$ cat src/rtl/tap_pkg.sv
// Shared types for the TAP loader -> main-RAM write path.
//   tap_wr_state_t : RAM write handshake phases (IDLE, REQ, GAP).
//   tap_wr_entry_t : one queued byte write {addr[15:0], data[7:0]}.
//   TAP_WR_DEPTH   : default write-buffer depth.
package tap_pkg;

    localparam int TAP_WR_DEPTH = 4;

    typedef enum logic [1:0] {
        IDLE = 2'd0,
        REQ  = 2'd1,
        GAP  = 2'd2
    } tap_wr_state_t;

    typedef struct packed {
        logic [15:0] addr;
        logic [7:0]  data;
    } tap_wr_entry_t;

endpackage

$ cat src/rtl/tap_wr_fifo.sv
// Small synchronous FIFO of tap_wr_entry_t used by tap_ram_writer.
// Ports:
//   clk_i, srst_i     : clock, synchronous active-high reset
//   push_i, din_i     : write din_i at the tail (ignored while full)
//   pop_i             : drop the head entry (ignored while empty)
//   clear_i           : empty the FIFO; overrides push and pop
//   head_o            : entry at the head (valid while !empty_o)
//   full_o, empty_o   : registered occupancy flags
//   count_o           : occupancy, 0..DEPTH
// DEPTH must be a power of two (2..16) so the pointers wrap naturally.
module tap_wr_fifo
    import tap_pkg::*;
#(
    parameter int DEPTH = TAP_WR_DEPTH
) (
    input  logic                   clk_i,
    input  logic                   srst_i,
    input  logic                   push_i,
    input  tap_wr_entry_t          din_i,
    input  logic                   pop_i,
    input  logic                   clear_i,
    output tap_wr_entry_t          head_o,
    output logic                   full_o,
    output logic                   empty_o,
    output logic [$clog2(DEPTH):0] count_o
);

    localparam int PW = $clog2(DEPTH);

    tap_wr_entry_t mem_q [DEPTH];
    logic [PW-1:0] wr_ptr_q;
    logic [PW-1:0] rd_ptr_q;
    logic [PW:0]   count_q;
    logic [PW:0]   count_d;
    logic          full_q;
    logic          empty_q;
    logic          do_push;
    logic          do_pop;

    // Full/empty come from the pre-edge registers, so a push into a full
    // FIFO is refused even when a pop happens on the same edge.
    assign do_push = push_i && !full_q;
    assign do_pop  = pop_i && !empty_q;

    always_comb begin
        count_d = count_q;
        if (clear_i) begin
            count_d = '0;
        end else begin
            count_d = count_q + {{PW{1'b0}}, do_push} - {{PW{1'b0}}, do_pop};
        end
    end

    always_ff @(posedge clk_i) begin
        if (srst_i) begin
            wr_ptr_q <= '0;
            rd_ptr_q <= '0;
            count_q  <= '0;
            full_q   <= 1'b0;
            empty_q  <= 1'b1;
        end else begin
            count_q <= count_d;
            full_q  <= (count_d == (PW+1)'(DEPTH));
            empty_q <= (count_d == '0);
            if (clear_i) begin
                wr_ptr_q <= '0;
                rd_ptr_q <= '0;
            end else begin
                if (do_push) wr_ptr_q <= wr_ptr_q + 1'b1;
                if (do_pop)  rd_ptr_q <= rd_ptr_q + 1'b1;
            end
        end
    end

    // Storage has no reset; only the pointers and count define validity.
    always_ff @(posedge clk_i) begin
        if (do_push && !clear_i) begin
            mem_q[wr_ptr_q] <= din_i;
        end
    end

    // Head is read straight from the array so IDLE can latch it on the
    // first edge after the entry lands.
    assign head_o  = mem_q[rd_ptr_q];
    assign full_o  = full_q;
    assign empty_o = empty_q;
    assign count_o = count_q;

endmodule

$ cat src/rtl/tap_ram_writer.sv
// Write buffer between the TAP loader and the main-RAM arbiter.
// Loader byte writes are queued in tap_wr_fifo and drained one at a time
// with a req/ack handshake, each write followed by one idle GAP cycle.
// Ports:
//   clk_sys, reset          : clock, synchronous active-high reset
//   in_addr, in_data, in_wr : loader write strobe with address/data
//   in_wait                 : FIFO full, loader must hold off
//   flush                   : discard queued writes (in-flight write completes)
//   ram_addr, ram_dout      : head entry presented to the arbiter
//   ram_req, ram_ack        : write request / one-cycle acceptance
//   idle                    : nothing queued and no request outstanding
//   overflow                : sticky, a write arrived while full
//   wr_count                : bytes acknowledged by RAM, wraps
module tap_ram_writer
    import tap_pkg::*;
#(
    parameter int DEPTH = TAP_WR_DEPTH,
    parameter int CNT_W = 16
) (
    input  logic             clk_sys,
    input  logic             reset,
    input  logic [15:0]      in_addr,
    input  logic [7:0]       in_data,
    input  logic             in_wr,
    output logic             in_wait,
    input  logic             flush,
    output logic [15:0]      ram_addr,
    output logic [7:0]       ram_dout,
    output logic             ram_req,
    input  logic             ram_ack,
    output logic             idle,
    output logic             overflow,
    output logic [CNT_W-1:0] wr_count
);

    tap_wr_state_t           state_q;
    logic [15:0]             ram_addr_q;
    logic [7:0]              ram_dout_q;
    logic                    ram_req_q;
    logic                    overflow_q;
    logic [CNT_W-1:0]        wr_count_q;

    tap_wr_entry_t           fifo_din;
    tap_wr_entry_t           fifo_head;
    logic                    fifo_full;
    logic                    fifo_empty;
    logic [$clog2(DEPTH):0]  fifo_count;
    logic                    fifo_push;
    logic                    fifo_pop;
    logic                    fifo_clear;

    assign fifo_din   = '{addr: in_addr, data: in_data};
    // Loader writes are ignored while flushing.
    assign fifo_push  = in_wr && !flush;
    assign fifo_pop   = (state_q == REQ) && ram_ack;
    // An outstanding request is never aborted: in REQ the flush waits for
    // the ack and then empties the remainder on the same edge as the pop.
    assign fifo_clear = flush && ((state_q != REQ) || ram_ack);

    tap_wr_fifo #(
        .DEPTH (DEPTH)
    ) u_fifo (
        .clk_i   (clk_sys),
        .srst_i  (reset),
        .push_i  (fifo_push),
        .din_i   (fifo_din),
        .pop_i   (fifo_pop),
        .clear_i (fifo_clear),
        .head_o  (fifo_head),
        .full_o  (fifo_full),
        .empty_o (fifo_empty),
        .count_o (fifo_count)
    );

    always_ff @(posedge clk_sys) begin
        if (reset) begin
            state_q    <= IDLE;
            ram_addr_q <= '0;
            ram_dout_q <= '0;
            ram_req_q  <= 1'b0;
            overflow_q <= 1'b0;
            wr_count_q <= '0;
        end else begin
            if (in_wr && !flush && fifo_full) begin
                overflow_q <= 1'b1;
            end
            case (state_q)
                IDLE: begin
                    if (!fifo_empty && !flush) begin
                        ram_addr_q <= fifo_head.addr;
                        ram_dout_q <= fifo_head.data;
                        ram_req_q  <= 1'b1;
                        state_q    <= REQ;
                    end
                end
                REQ: begin
                    if (ram_ack) begin
                        ram_req_q  <= 1'b0;
                        wr_count_q <= wr_count_q + CNT_W'(1);
                        state_q    <= GAP;
                    end
                end
                GAP: begin
                    state_q <= IDLE;
                end
                default: begin
                    ram_req_q <= 1'b0;
                    state_q   <= IDLE;
                end
            endcase
        end
    end

    assign in_wait  = fifo_full;
    assign idle     = (fifo_count == '0) && (state_q == IDLE);
    assign ram_addr = ram_addr_q;
    assign ram_dout = ram_dout_q;
    assign ram_req  = ram_req_q;
    assign overflow = overflow_q;
    assign wr_count = wr_count_q;

endmodule

$ cat config.mk
export PLATFORM = ihp-sg13g2
export DESIGN_NAME = tap_ram_writer
export DESIGN_NICKNAME = d
export VERILOG_FILES = /design/src/rtl/tap_pkg.sv /design/src/rtl/tap_wr_fifo.sv /design/src/rtl/tap_ram_writer.sv
export SDC_FILE = /design/constraint.sdc
export NUM_CORES = 1
export LEC_CHECK = 0
export ABC_AREA = 1
export BUFFER_PORTS_ARGS = -buffer_cell sg13g2_buf_2
export CAP_MARGIN = 20
export CORE_ASPECT_RATIO = 1.4
export CORE_UTILIZATION = 64
export CTS_BUF_LIST = sg13g2_buf_2 sg13g2_buf_4 sg13g2_buf_8
export CTS_CLUSTER_DIAMETER = 50
export DETAILED_ROUTE_END_ITERATION = 12
export HOLD_SLACK_MARGIN = 0.08
export PLACE_DENSITY = 0.89
export SYNTH_ARGS = -nofsm -noshare
export SYNTH_HDL_FRONTEND = slang
export SYNTH_SLANG_ARGS = --single-unit
$ cat constraint.sdc
create_clock -name clk_sys -period 4.02 [get_ports clk_sys]
set_clock_uncertainty 0.05 [all_clocks]
set_input_delay 0.804 -clock clk_sys [delete_from_list [all_inputs] [get_ports clk_sys]]
set_output_delay 0.804 -clock clk_sys [all_outputs]
set_load 0.02 [all_outputs]
==> results.md, run 1 <==
* Status: complete, but fails checks
* Violated checks: max-fanout violations
* Synthesized cell area at 12100 µm²
* Slowest cell on the critical path: nand2_1
* Crit share post-route at 55.1%
* Non-Filler Instances at 996
* Initial antenna violation count at 0
* Critical path class: in2reg
* Starting DRC count in detailed routing at 422
* Leak pwr at 314 nW
* Antenna fix cells at 0
* Row count at 42
* Pin count of the biggest net entering global routing at 17
* Hold Crit Start: u_fifo.mem_q[2][10]$_DFFE_PP_
* Max H-tree Level at 5
* Post-placement setup slack at 1.59 ns
* Grt ovf at 0
* Post-DP Area at 13900 µm²
* RSZ-0062 raised after global routing: no
* Synth Warn # at 1
* Layout net count at 1016
* CP max stage delay at 0.25 ns
* Hold Crit Class: reg2reg
* Setup ws final at 1.81 ns
* Max Fclk at 0.452 GHz
* Worst path cell trace: buf_2 > inv_1 > nand3b_1 > nor2_1 > nand2_1 > buf_1 > buf_1 > buf_1 > buf_1 > o21ai_1
* Layout fillers at 643
* Core area at 18400 µm²
* Seq/Total Area, Yosys at 60.6%
* Crit. Startpoint: flush
* Share of layout cells above drive strength 1 at 13.0%
* Synthesized area per cell at 17.2 µm²
* Layout Cell Area excl Fill at 15100 µm²
* Max-Cap Viols at 0
* Clk sinks at 149
* TNS Setup at 0 ns
* Die Ht at 197 µm
* Area of the multi-input gates at 4030 µm²
* Hold slack at 0.236 ns
* Initial Util at 65.6%
* Routed WL per cell at 24.3 µm
* Reg clk slew, reported paths at 0.03 ns
* I/O pin cnt at 73
* Fin crit period at 2.21 ns
* DR vias at 5741
* Area Growth Syn to Fin at 25.3%
* Port Buffers at 72
* Core Util, Final at 82.2%
* Worst-margin pin slew at 0.287 ns
* GP Congestion at 0.488
* VDD IR-drop max at 4.27 mV
* Post-cts resize count at 0
* WP buf/inv at 6
* Clock root buffer: buf_8
* Count of final hold-check violations at 0
* CP top delay family: buffers and inverters
* Critical Path Sink Type: flop
* Final WL at 24200 µm
* Well Taps at 0
* Max-fanout violation count at 1
* WP data required at 4.14 ns
* CP startpoint kind: primary input
* Overall routing resource usage at 11.2%
* Worst-Skew Late Latency at 0.30 ns
* Vias in the first global route at 5736
* Max_slew headroom at 88.5%
* Top cell by count, worst path: buf_1
* Yosys reg bits at 149
* DR vias/cell at 5.76
* Dpl hpwl at 16500 µm
* Number of remaining DRC errors at 0
* Total design power at 3.75 mW
* Register area at 7300 µm²
* Post-Syn Instances at 702
* Post-route ant nets at 0
* Die area at 29800 µm²
* Pre-Repair DR Iteration Count at 4
* Cell Pwr Density at 249 nW/µm²
* Die X-Extent at 151 µm
* Final setup fails at 0
* CP Max Fanout at 8
* CTS tree: built
* Pins over their slew limit at 0
* Setup repair bufs after CTS at 0
* Total clock buffers created by CTS at 49
* Synth unique cells at 26
* Worst r2r src: state_q[0]$_SDFFE_PP0P_
* Critical Path AT at 2.33 ns
* First-pass GRT wire length at 38100 µm
* Cts-stage hold buffer count at 0
* Placed cells at 936
* CTS max path bufs at 3
==> cell type report <==
cell class | count | area share, %
tie | 149 | 7.16
timing repair buffer | 131 | 7.16
clock inverter | 11 | 0.397
clock buffer | 49 | 7.66
multi-input combinational | 436 | 26.7
inverter | 71 | 2.60
sequential | 149 | 48.4
==> final timing paths <==
check,to,slack [ns],cells after the start
hold reg to reg,u_fifo.mem_q[2][10]$_DFFE_PP_,0.24,2
setup reg to reg,wr_count[15]$_SDFFE_PP0P_,2.19,9
setup / recovery,u_fifo.mem_q[3][13]$_DFFE_PP_,1.81,10
hold / removal,u_fifo.mem_q[2][10]$_DFFE_PP_,0.24,2
==> cell families after synthesis <==
kind of cell | synth area share, %
and+or+nand+nor | 13.9
DFF | 60.6
other | 0.0602
AOI/OAI and AO/OA | 15.4
buffers and inverters | 5.96
xor gates and xnor gates | 0.482
muxes | 3.61
==> worst min-delay path, cell delays in order (launching register included) <==
cell and delay (ns):
dfrbpq_1 0.17, nand2_1 0.04, o21ai_1 0.04
==> routing by layer <==
metal / wire length, µm / GRT usage (%) / vias to the layer above / part of all wire, %
Metal4: 1320 / 0.550 / 8 / 5.4
Metal2: 13600 / 30.6 / 2623 / 56
Metal5: 34 / 0 / - / 0.14
Metal1: - / - / 2886 / -
Metal3: 9210 / 15.0 / 224 / 38
==> power breakdown <==
part           internal (mW)  total (mW)  switching (mW)
clock network          0.899        1.37           0.473
logic                 0.0687       0.185           0.116
registers               2.16        2.20          0.0412
total                   3.12        3.75           0.631
==> Yosys cell counts, drive strengths merged <==
master    n  area, µm²
xor2      3       43.5
nand3b    1       12.7
nor4      1       10.9
inv      71        392
nand4     2       21.8
nand2   109        795
nor2     32        240
nand2b   26        241
nor2b     5       49.0
dfrbpq  149       7300
and2      2       18.1
tiehi     1       7.26
buf      45        327
nor3     22        214
a22oi    24        260
o21ai   124       1120
xnor2     1       14.5
mux2     24        435
a21oi    52        472
nand3     8       72.6
==> layout by cell type, fill, tap and decap left out, types with 3 or more instances in the layout <==
cell type	instances
dfrbpq_1	149
tiehi	149
o21ai_1	124
nand2_1	108
inv_1	81
buf_2	72
buf_1	59
a21oi_1	52
buf_8	49
nor2_1	30
nand2b_1	25
mux2_1	24
a22oi_1	24
nor3_1	20
nand3_1	8
nor2b_1	4
xor2_1	3
==> state kept, by name, summed over array words and instances (netlist names) <==
| signal | count |
|---|---|
| u_fifo.mem_q | 96 |
| ram_addr | 16 |
| wr_count | 16 |
| ram_dout | 8 |
| u_fifo.count_o | 3 |
| state_q | 2 |
| u_fifo.rd_ptr_q | 2 |
| u_fifo.wr_ptr_q | 2 |
| overflow | 1 |
| ram_req | 1 |
| u_fifo.empty_o | 1 |
| u_fifo.full_o | 1 |
(Power assumes the default switching activity.)
==> run 2, diff against run 1 <==
- ABC_AREA: 1 -> 0
- CORE_UTILIZATION: 64 -> 53
- PLACE_DENSITY: 0.89 -> 0.79
- clock period: 4.02 -> 2 ns (I/O delays scaled with it)
==> run 2 against run 1 <==
  * The flow still finishes with violations (max-fanout violations)
  * Critical path depth is 6 lower
  * Combinational power is 97% higher
  * Synthesized cell count is 29% lower
  * Routed wire length is 15% lower
  * Cell count is 21% lower
  * Hold slack better by 0.0063 ns
  * Critical endpoint is now idle
  * Largest cell class unchanged
==> results.md, run 2 <==
* Post-cts resize count at 0 (unchanged)
* Crit share post-route at 72.5%
* Pins over their slew limit at 0 (unchanged)
* Reg clk slew, reported paths at 0.02 ns (was 0.03 ns)
* Post-route ant nets at 0 (unchanged)
* Routed WL per cell at 26.0 µm (was 24.3 µm)
* DR vias/cell at 5.41 (was 5.76)
* Metal2 WL at 12200 µm (was 13600 µm)
* GP Congestion at 0.487 (was 0.488)
* Leak pwr at 541 nW (was 314 nW)
* Setup ws final at 0.551 ns (was 1.81 ns)
* Clock root buffer: buf_8 (unchanged)
* Setup repair bufs after CTS at 0 (unchanged)
* Well Taps at 0 (unchanged)
* Max_slew headroom at 80.9% (was 88.5%)
* Post-synth top cells: 149 x dfrbpq_1, 96 x mux2_1, 56 x nand2_1, 33 x a21oi_1, 28 x nor2_1 (was 149 x dfrbpq_1, 124 x o21ai_1, 108 x nand2_1, 70 x inv_1, 52 x a21oi_1)
* Synthesized area per cell at 24.1 µm² (was 17.2 µm²)
* Pre-Repair DR Iteration Count at 4 (unchanged)
* Synth area leaders: dfrbpq_1 60%, mux2_1 14%, mux4_1 7.6% (was dfrbpq_1 61%, o21ai_1 9.3%, nand2_1 6.5%)
* Total design power at 7.55 mW (was 3.75 mW)
* Die Ht at 214 µm (was 197 µm)
* Initial Util at 54.6% (was 65.6%)
* Row count at 46 (was 42)
* TNS Setup at 0 ns (unchanged)
* Register area at 7300 µm² (unchanged)
* Overall routing resource usage at 8.25% (was 11.2%)
* Seq/Total Area, Yosys at 60.5% (was 60.6%)
* Dpl hpwl at 15400 µm (was 16500 µm)
* Number of remaining DRC errors at 0 (unchanged)
* Area of the multi-input gates at 4370 µm² (was 4030 µm²)
* Core area at 22100 µm² (was 18400 µm²)
* CP max stage delay at 0.21 ns (was 0.25 ns)
* Count of final hold-check violations at 0 (unchanged)
* Non-Filler Instances at 788 (was 996)
* Area Growth Syn to Fin at 24.8% (was 25.3%)
* Top_reg_cell synth: dfrbpq_1 (unchanged)
* Layout net count at 808 (was 1016)
* Share of layout cells above drive strength 1 at 17.8% (was 13.0%)
* Starting DRC count in detailed routing at 219 (was 422)
* Worst-margin pin slew at 0.479 ns (was 0.287 ns)
* Layout fillers at 987 (was 643)
* Violated checks: max-fanout violations (unchanged)
* First-pass GRT wire length at 32100 µm (was 38100 µm)
* Status: complete, but fails checks (unchanged)
* Max-Cap Viols at 0 (unchanged)
* Critical path class: reg2out (was in2reg)
* Die X-Extent at 163 µm (was 151 µm)
* Most common cell in the netlist: dfrbpq_1 (unchanged)
* Port Buffers at 72 (unchanged)
* Post-Syn Instances at 501 (was 702)
* Hold Crit Class: reg2reg (unchanged)
* Share of the synthesized area in the top cell type at 60.5% (was 60.6%)
* RSZ-0062 raised after global routing: no (unchanged)
* Metal4 wire len at 177 µm (was 1320 µm)
* Final WL at 20500 µm (was 24200 µm)
* Pin count of the biggest net entering global routing at 17 (unchanged)
* Number of flip-flops in the largest register at 96 (unchanged)
* CTS max path bufs at 3 (unchanged)
* Vias in the first global route at 4592 (was 5736)
* Yosys reg bits at 149 (unchanged)
* Grt ovf at 0 (unchanged)
* Synth Warn # at 1 (unchanged)
* Final setup fails at 0 (unchanged)
* Critical Path Sink Type: primary output (was flop)
* Antenna fix cells at 0 (unchanged)
* Total clock buffers created by CTS at 49 (unchanged)
* Hold Crit Start: overflow$_SDFFE_PP0P_ (was u_fifo.mem_q[2][10]$_DFFE_PP_)
* Die area at 34700 µm² (was 29800 µm²)
* Cts-stage hold buffer count at 0 (unchanged)
* CP startpoint kind: flop (was primary input)
* WP data required at 1.55 ns (was 4.14 ns)
* Clk sinks at 149 (unchanged)
* Max Fclk at 0.690 GHz
* Synth unique cells at 35 (was 26)
* Slowest cell on the critical path: dfrbpq_1 (was nand2_1)
* Cell Pwr Density at 501 nW/µm² (was 249 nW/µm²)
* Fin crit period at 1.45 ns
* Critical Path AT at 1.00 ns (was 2.33 ns)
* Worst r2r src: wr_count[1]$_SDFFE_PP0P_ (was state_q[0]$_SDFFE_PP0P_)
* Max-fanout violation count at 1 (unchanged)
* Worst-Skew Late Latency at 0.30 ns (about the same)
* VDD IR-drop max at 3.14 mV (was 4.27 mV)
* I/O pin cnt at 73 (unchanged)
* Initial antenna violation count at 0 (unchanged)
* CP Max Fanout at 6 (was 8)
* Reg with most FFs: u_fifo.mem_q (unchanged)
* Area leader, netlist: dfrbpq_1 (unchanged)
* Most frequent cells in the layout: 149 x dfrbpq_1, 149 x tiehi, 96 x mux2_1 (was 149 x dfrbpq_1, 149 x tiehi, 124 x o21ai_1)
* CTS tree: built (unchanged)
* Top Metal Used: Metal4 (was Metal5)
* Metal3 WL at 8120 µm (was 9210 µm)
* Placed cells at 728 (was 936)
* Synthesized cell area at 12100 µm² (about the same)
* Crit. Startpoint: u_fifo.count_o[1]$_SDFF_PP0_ (was flush)
* DR vias at 4265 (was 5741)
* Worst path cell trace: inv_1 > nand2_1 > nor4_1 > buf_2 (was buf_2 > inv_1 > nand3b_1 > nor2_1 > nand2_1 > buf_1 > buf_1 > buf_1 > buf_1 > o21ai_1)
* Post-placement setup slack at 0.280 ns (was 1.59 ns)
* Max H-tree Level at 5 (unchanged)
==> run 2: per-stage QoR <==
stage	hold WS, ns	area [µm²]	util (%)
final	0.242	15100	68.1
after CTS	0.249	15100	68.1
after floorplan	0.249	13100	-
after global routing	0.242	15100	68.1
after global placement	0.232	13900	62.6
after detailed placement	0.241	13900	62.6
==> run 2: kinds of logic (layout without fill, tap and decap cells) <==
group / after synthesis / count (layout) / synth area share (%)
buffers and inverters: 47 / 186 / 3.31
multiplexers: 120 / 120 / 22.0
XOR/XNOR: 20 / 20 / 2.40
AO/OA/AOI/OAI: 41 / 41 / 3.14
flip-flops: 149 / 149 / 60.5
other: 1 / 149 / 0.0601
AND/OR/NAND/NOR: 123 / 123 / 8.63
==> run 2: per-layer routing <==
layer | up-vias | global-route usage, %
Metal5 | - | 0
Metal4 | 0 | 0.0916
Metal3 | 34 | 11.7
Metal2 | 1906 | 22.4
Metal1 | 2325 | -
==> run 2: worst max-delay path: cells and delay by family, from the launching register on <==
family | cells | cell delay [ns]
buffers and inverters | 2 | 0.23
flip-flops | 1 | 0.21
AND/OR/NAND/NOR | 2 | 0.26
==> run 2: path summary, 6_finish.rpt <==
check | endpoint | slack (ns) | depth (start not counted)
setup / recovery | idle | 0.55 | 4
hold / removal | overflow$_SDFFE_PP0P_ | 0.24 | 2
setup reg to reg | wr_count[15]$_SDFFE_PP0P_ | 0.58 | 5
hold reg to reg | overflow$_SDFFE_PP0P_ | 0.24 | 2
==> run 2: report_power, final <==
part           total [mW]  switching (mW)  internal, mW
Sequential           4.46          0.0952          4.36
Combinational       0.364           0.147         0.217
Clock                2.73           0.923          1.81
Total                7.55            1.17          6.38
==> run 2: cell type report <==
class | count | share of cell area, %
Clock buffer | 49 | 7.67
Clock inverter | 11 | 0.397
Inverter | 11 | 0.397
Multi-Input combinational cell | 304 | 29.0
Sequential cell | 149 | 48.4
Tie cell | 149 | 7.18
Timing Repair Buffer | 115 | 6.92
==> run 3, diff against run 2 <==
- clock period: 2 -> 1.3 ns (I/O delays scaled with it)
==> run 3 against run 2 <==
  * The flow finishes with violations (max-fanout violations, negative setup slack)
  * Sequential power up 54%
  * Via count up 4.5%
  * Core utilization up 2.1 points
==> results.md, run 3 (synthesis results as in run 2) <==
* Critical Path Sink Type: flop (was primary output)
* CP Max Fanout at 6 (unchanged)
* Pin count of the biggest net entering global routing at 17 (unchanged)
* Die area at 34700 µm² (unchanged)
* Initial Util at 54.6% (unchanged)
* Clock root buffer: buf_8 (unchanged)
* Cell Pwr Density at 749 nW/µm² (was 501 nW/µm²)
* Comb power frac at 5.0% (was 4.8%)
* Initial antenna violation count at 0 (unchanged)
* Setup ws final at -0.0202 ns (was 0.551 ns)
* RSZ-0062 raised after global routing: yes (was no)
* Antenna fix cells at 0 (unchanged)
* Pre-Repair DR Iteration Count at 5 (was 4)
* Number of remaining DRC errors at 0 (unchanged)
* Count of final hold-check violations at 0 (unchanged)
* Die Ht at 214 µm (unchanged)
* Core area at 22100 µm² (unchanged)
* Final WL at 21200 µm (was 20500 µm)
* Max-Cap Viols at 0 (unchanged)
* CTS tree: built (unchanged)
* Routed WL per cell at 26.0 µm (about the same)
* Clk sinks at 149 (unchanged)
* CP startpoint kind: flop (unchanged)
* Seq pwr share at 58.9% (was 59.0%)
* Max-fanout violation count at 1 (unchanged)
* Non-Filler Instances at 814 (was 788)
* Most frequent cells in the layout: 149 x tiehi, 145 x dfrbpq_1, 96 x mux2_1 (was 149 x dfrbpq_1, 149 x tiehi, 96 x mux2_1)
* Pins over their slew limit at 0 (unchanged)
* Placed cells at 750 (was 728)
* Layout net count at 834 (was 808)
* Leak pwr at 525 nW (was 541 nW)
* Post-route ant nets at 0 (unchanged)
* Area Growth Syn to Fin at 28.7% (was 24.8%)
* Fin crit period at 1.32 ns
* Layout fillers at 948 (was 987)
* DR vias/cell at 5.47 (was 5.41)
* Reg clk slew, reported paths at 0.02 ns (about the same)
* Critical path class: reg2reg (was reg2out)
* Commonest non-fill, non-tap cell in the layout: tiehi
* Crit share post-route at 102%
* Overall routing resource usage at 8.47% (was 8.25%)
* Critical Path AT at 1.44 ns (was 1.00 ns)
* Sw frac at 15.5% (was 15.4%)
* Max Fclk at 0.757 GHz
* Status: complete, but fails checks (unchanged)
* VDD IR-drop max at 7.72 mV (was 3.14 mV)
* Number of flip-flops in the largest register at 96 (unchanged)
* Max_slew headroom at 87.9% (was 80.9%)
* Reg with most FFs: u_fifo.mem_q (unchanged)
* Worst-margin pin slew at 0.304 ns (was 0.479 ns)
* WP data required at 1.42 ns (was 1.55 ns)
* Post-placement setup slack at -0.156 ns (was 0.280 ns)
* NetSw at 1.80 mW (was 1.17 mW)
* Row count at 46 (unchanged)
* Die X-Extent at 163 µm (unchanged)
* Total clock buffers created by CTS at 49 (unchanged)
* Worst-Skew Late Latency at 0.30 ns (about the same)
* CTS max path bufs at 3 (unchanged)
* Register area at 7310 µm² (was 7300 µm²)
* Max H-tree Level at 5 (unchanged)
* Vias in the first global route at 4811 (was 4592)
* First-pass GRT wire length at 33200 µm (was 32100 µm)
* Dpl hpwl at 15800 µm (was 15400 µm)
* I/O pin cnt at 73 (unchanged)
* Starting DRC count in detailed routing at 203 (was 219)
* Port Buffers at 72 (unchanged)
* DR vias at 4455 (was 4265)
* Internal power at 9.84 mW (was 6.38 mW)
* Grt ovf at 0 (unchanged)
* Area of the multi-input gates at 4390 µm² (was 4370 µm²)
* Final setup fails at 3 (was 0)
* Well Taps at 0 (unchanged)
* Violated checks: max-fanout violations, negative setup slack (was max-fanout violations)
* GP Congestion at 0.485 (was 0.487)
* Clock Power Share at 36.1% (was 36.2%)
* Share of layout cells above drive strength 1 at 20.1% (was 17.8%)
* Hold Crit Class: in2reg (was reg2reg)
-- run 3: final timing paths --
kind / startpoint / end / slack (ns) / depth (start not counted)
setup reg to reg: wr_count[2]$_SDFFE_PP0P_ / wr_count[8]$_SDFFE_PP0P_ / -0.02 / 7
hold / removal: reset / wr_count[7]$_SDFFE_PP0P_ / 0.12 / 2
setup / recovery: wr_count[2]$_SDFFE_PP0P_ / wr_count[8]$_SDFFE_PP0P_ / -0.02 / 7
hold reg to reg: overflow$_SDFFE_PP0P_ / overflow$_SDFFE_PP0P_ / 0.24 / 2
-- run 3: per-stage QoR --
stage | util [%] | power, mW | hold slack (ns) | cell area (µm²) | TNS [ns]
after floorplan | - | 7.26 | 0.249 | 13200 | -0.0227
after CTS | 70.1 | 11.7 | 0.108 | 15500 | 0
after detailed placement | 64.5 | 7.47 | 0.234 | 14300 | -8.96
after global placement | 64.5 | 7.43 | 0.224 | 14300 | -9.29
after global routing | 70.3 | 12.0 | 0.105 | 15500 | -0.516
final | 70.3 | 11.6 | 0.120 | 15500 | -0.0315
-- run 3: cell type report --
class                      count  share of cell area, %
clock buffer                  49                   7.44
clock inverter                11                  0.385
inverter                      11                  0.397
multi-input combinational    304                   28.2
sequential                   149                   47.0
tie                          149                   6.96
timing repair buffer         141                   9.58
-- run 3: metal layers --
layer / vias to the layer above / global-route usage [%] / share of wire, % / routed length (µm)
Metal1: 2374 / - / - / -
Metal2: 2018 / 22.3 / 58 / 12300
Metal3: 63 / 12.5 / 41 / 8660
Metal4: 0 / 0.0523 / 1.2 / 255
Metal5: - / 0 / 0 / 0
-- run 3: critical path, stage by stage (launching register included) --
cell and delay [ns]:
dfrbpq_2 0.19, nand4_1 0.19, nor4_2 0.24, buf_2 0.16, buf_1 0.09, nand3_1 0.09
xor2_1 0.12, nor2_1 0.07
-- run 3: power groups by stage --
stage | clock [mW] | combinational (mW) | sequential (mW)
2_1_floorplan | 0 | 0.418 | 6.85
3_3_place_gp | 0 | 0.543 | 6.89
3_5_place_dp | 0 | 0.562 | 6.90
4_1_cts | 4.24 | 0.569 | 6.86
5_1_grt | 4.44 | 0.629 | 6.88
6_report | 4.20 | 0.576 | 6.86
-- run 3: repair_timing --
action | 4_1_cts | 5_1_grt
resized for setup | 2 | 4
endpoints found under the setup margin | 2 | 9
pin swaps | 1 | 8
hold buffers | 0 | 0
setup buffers | 0 | 4
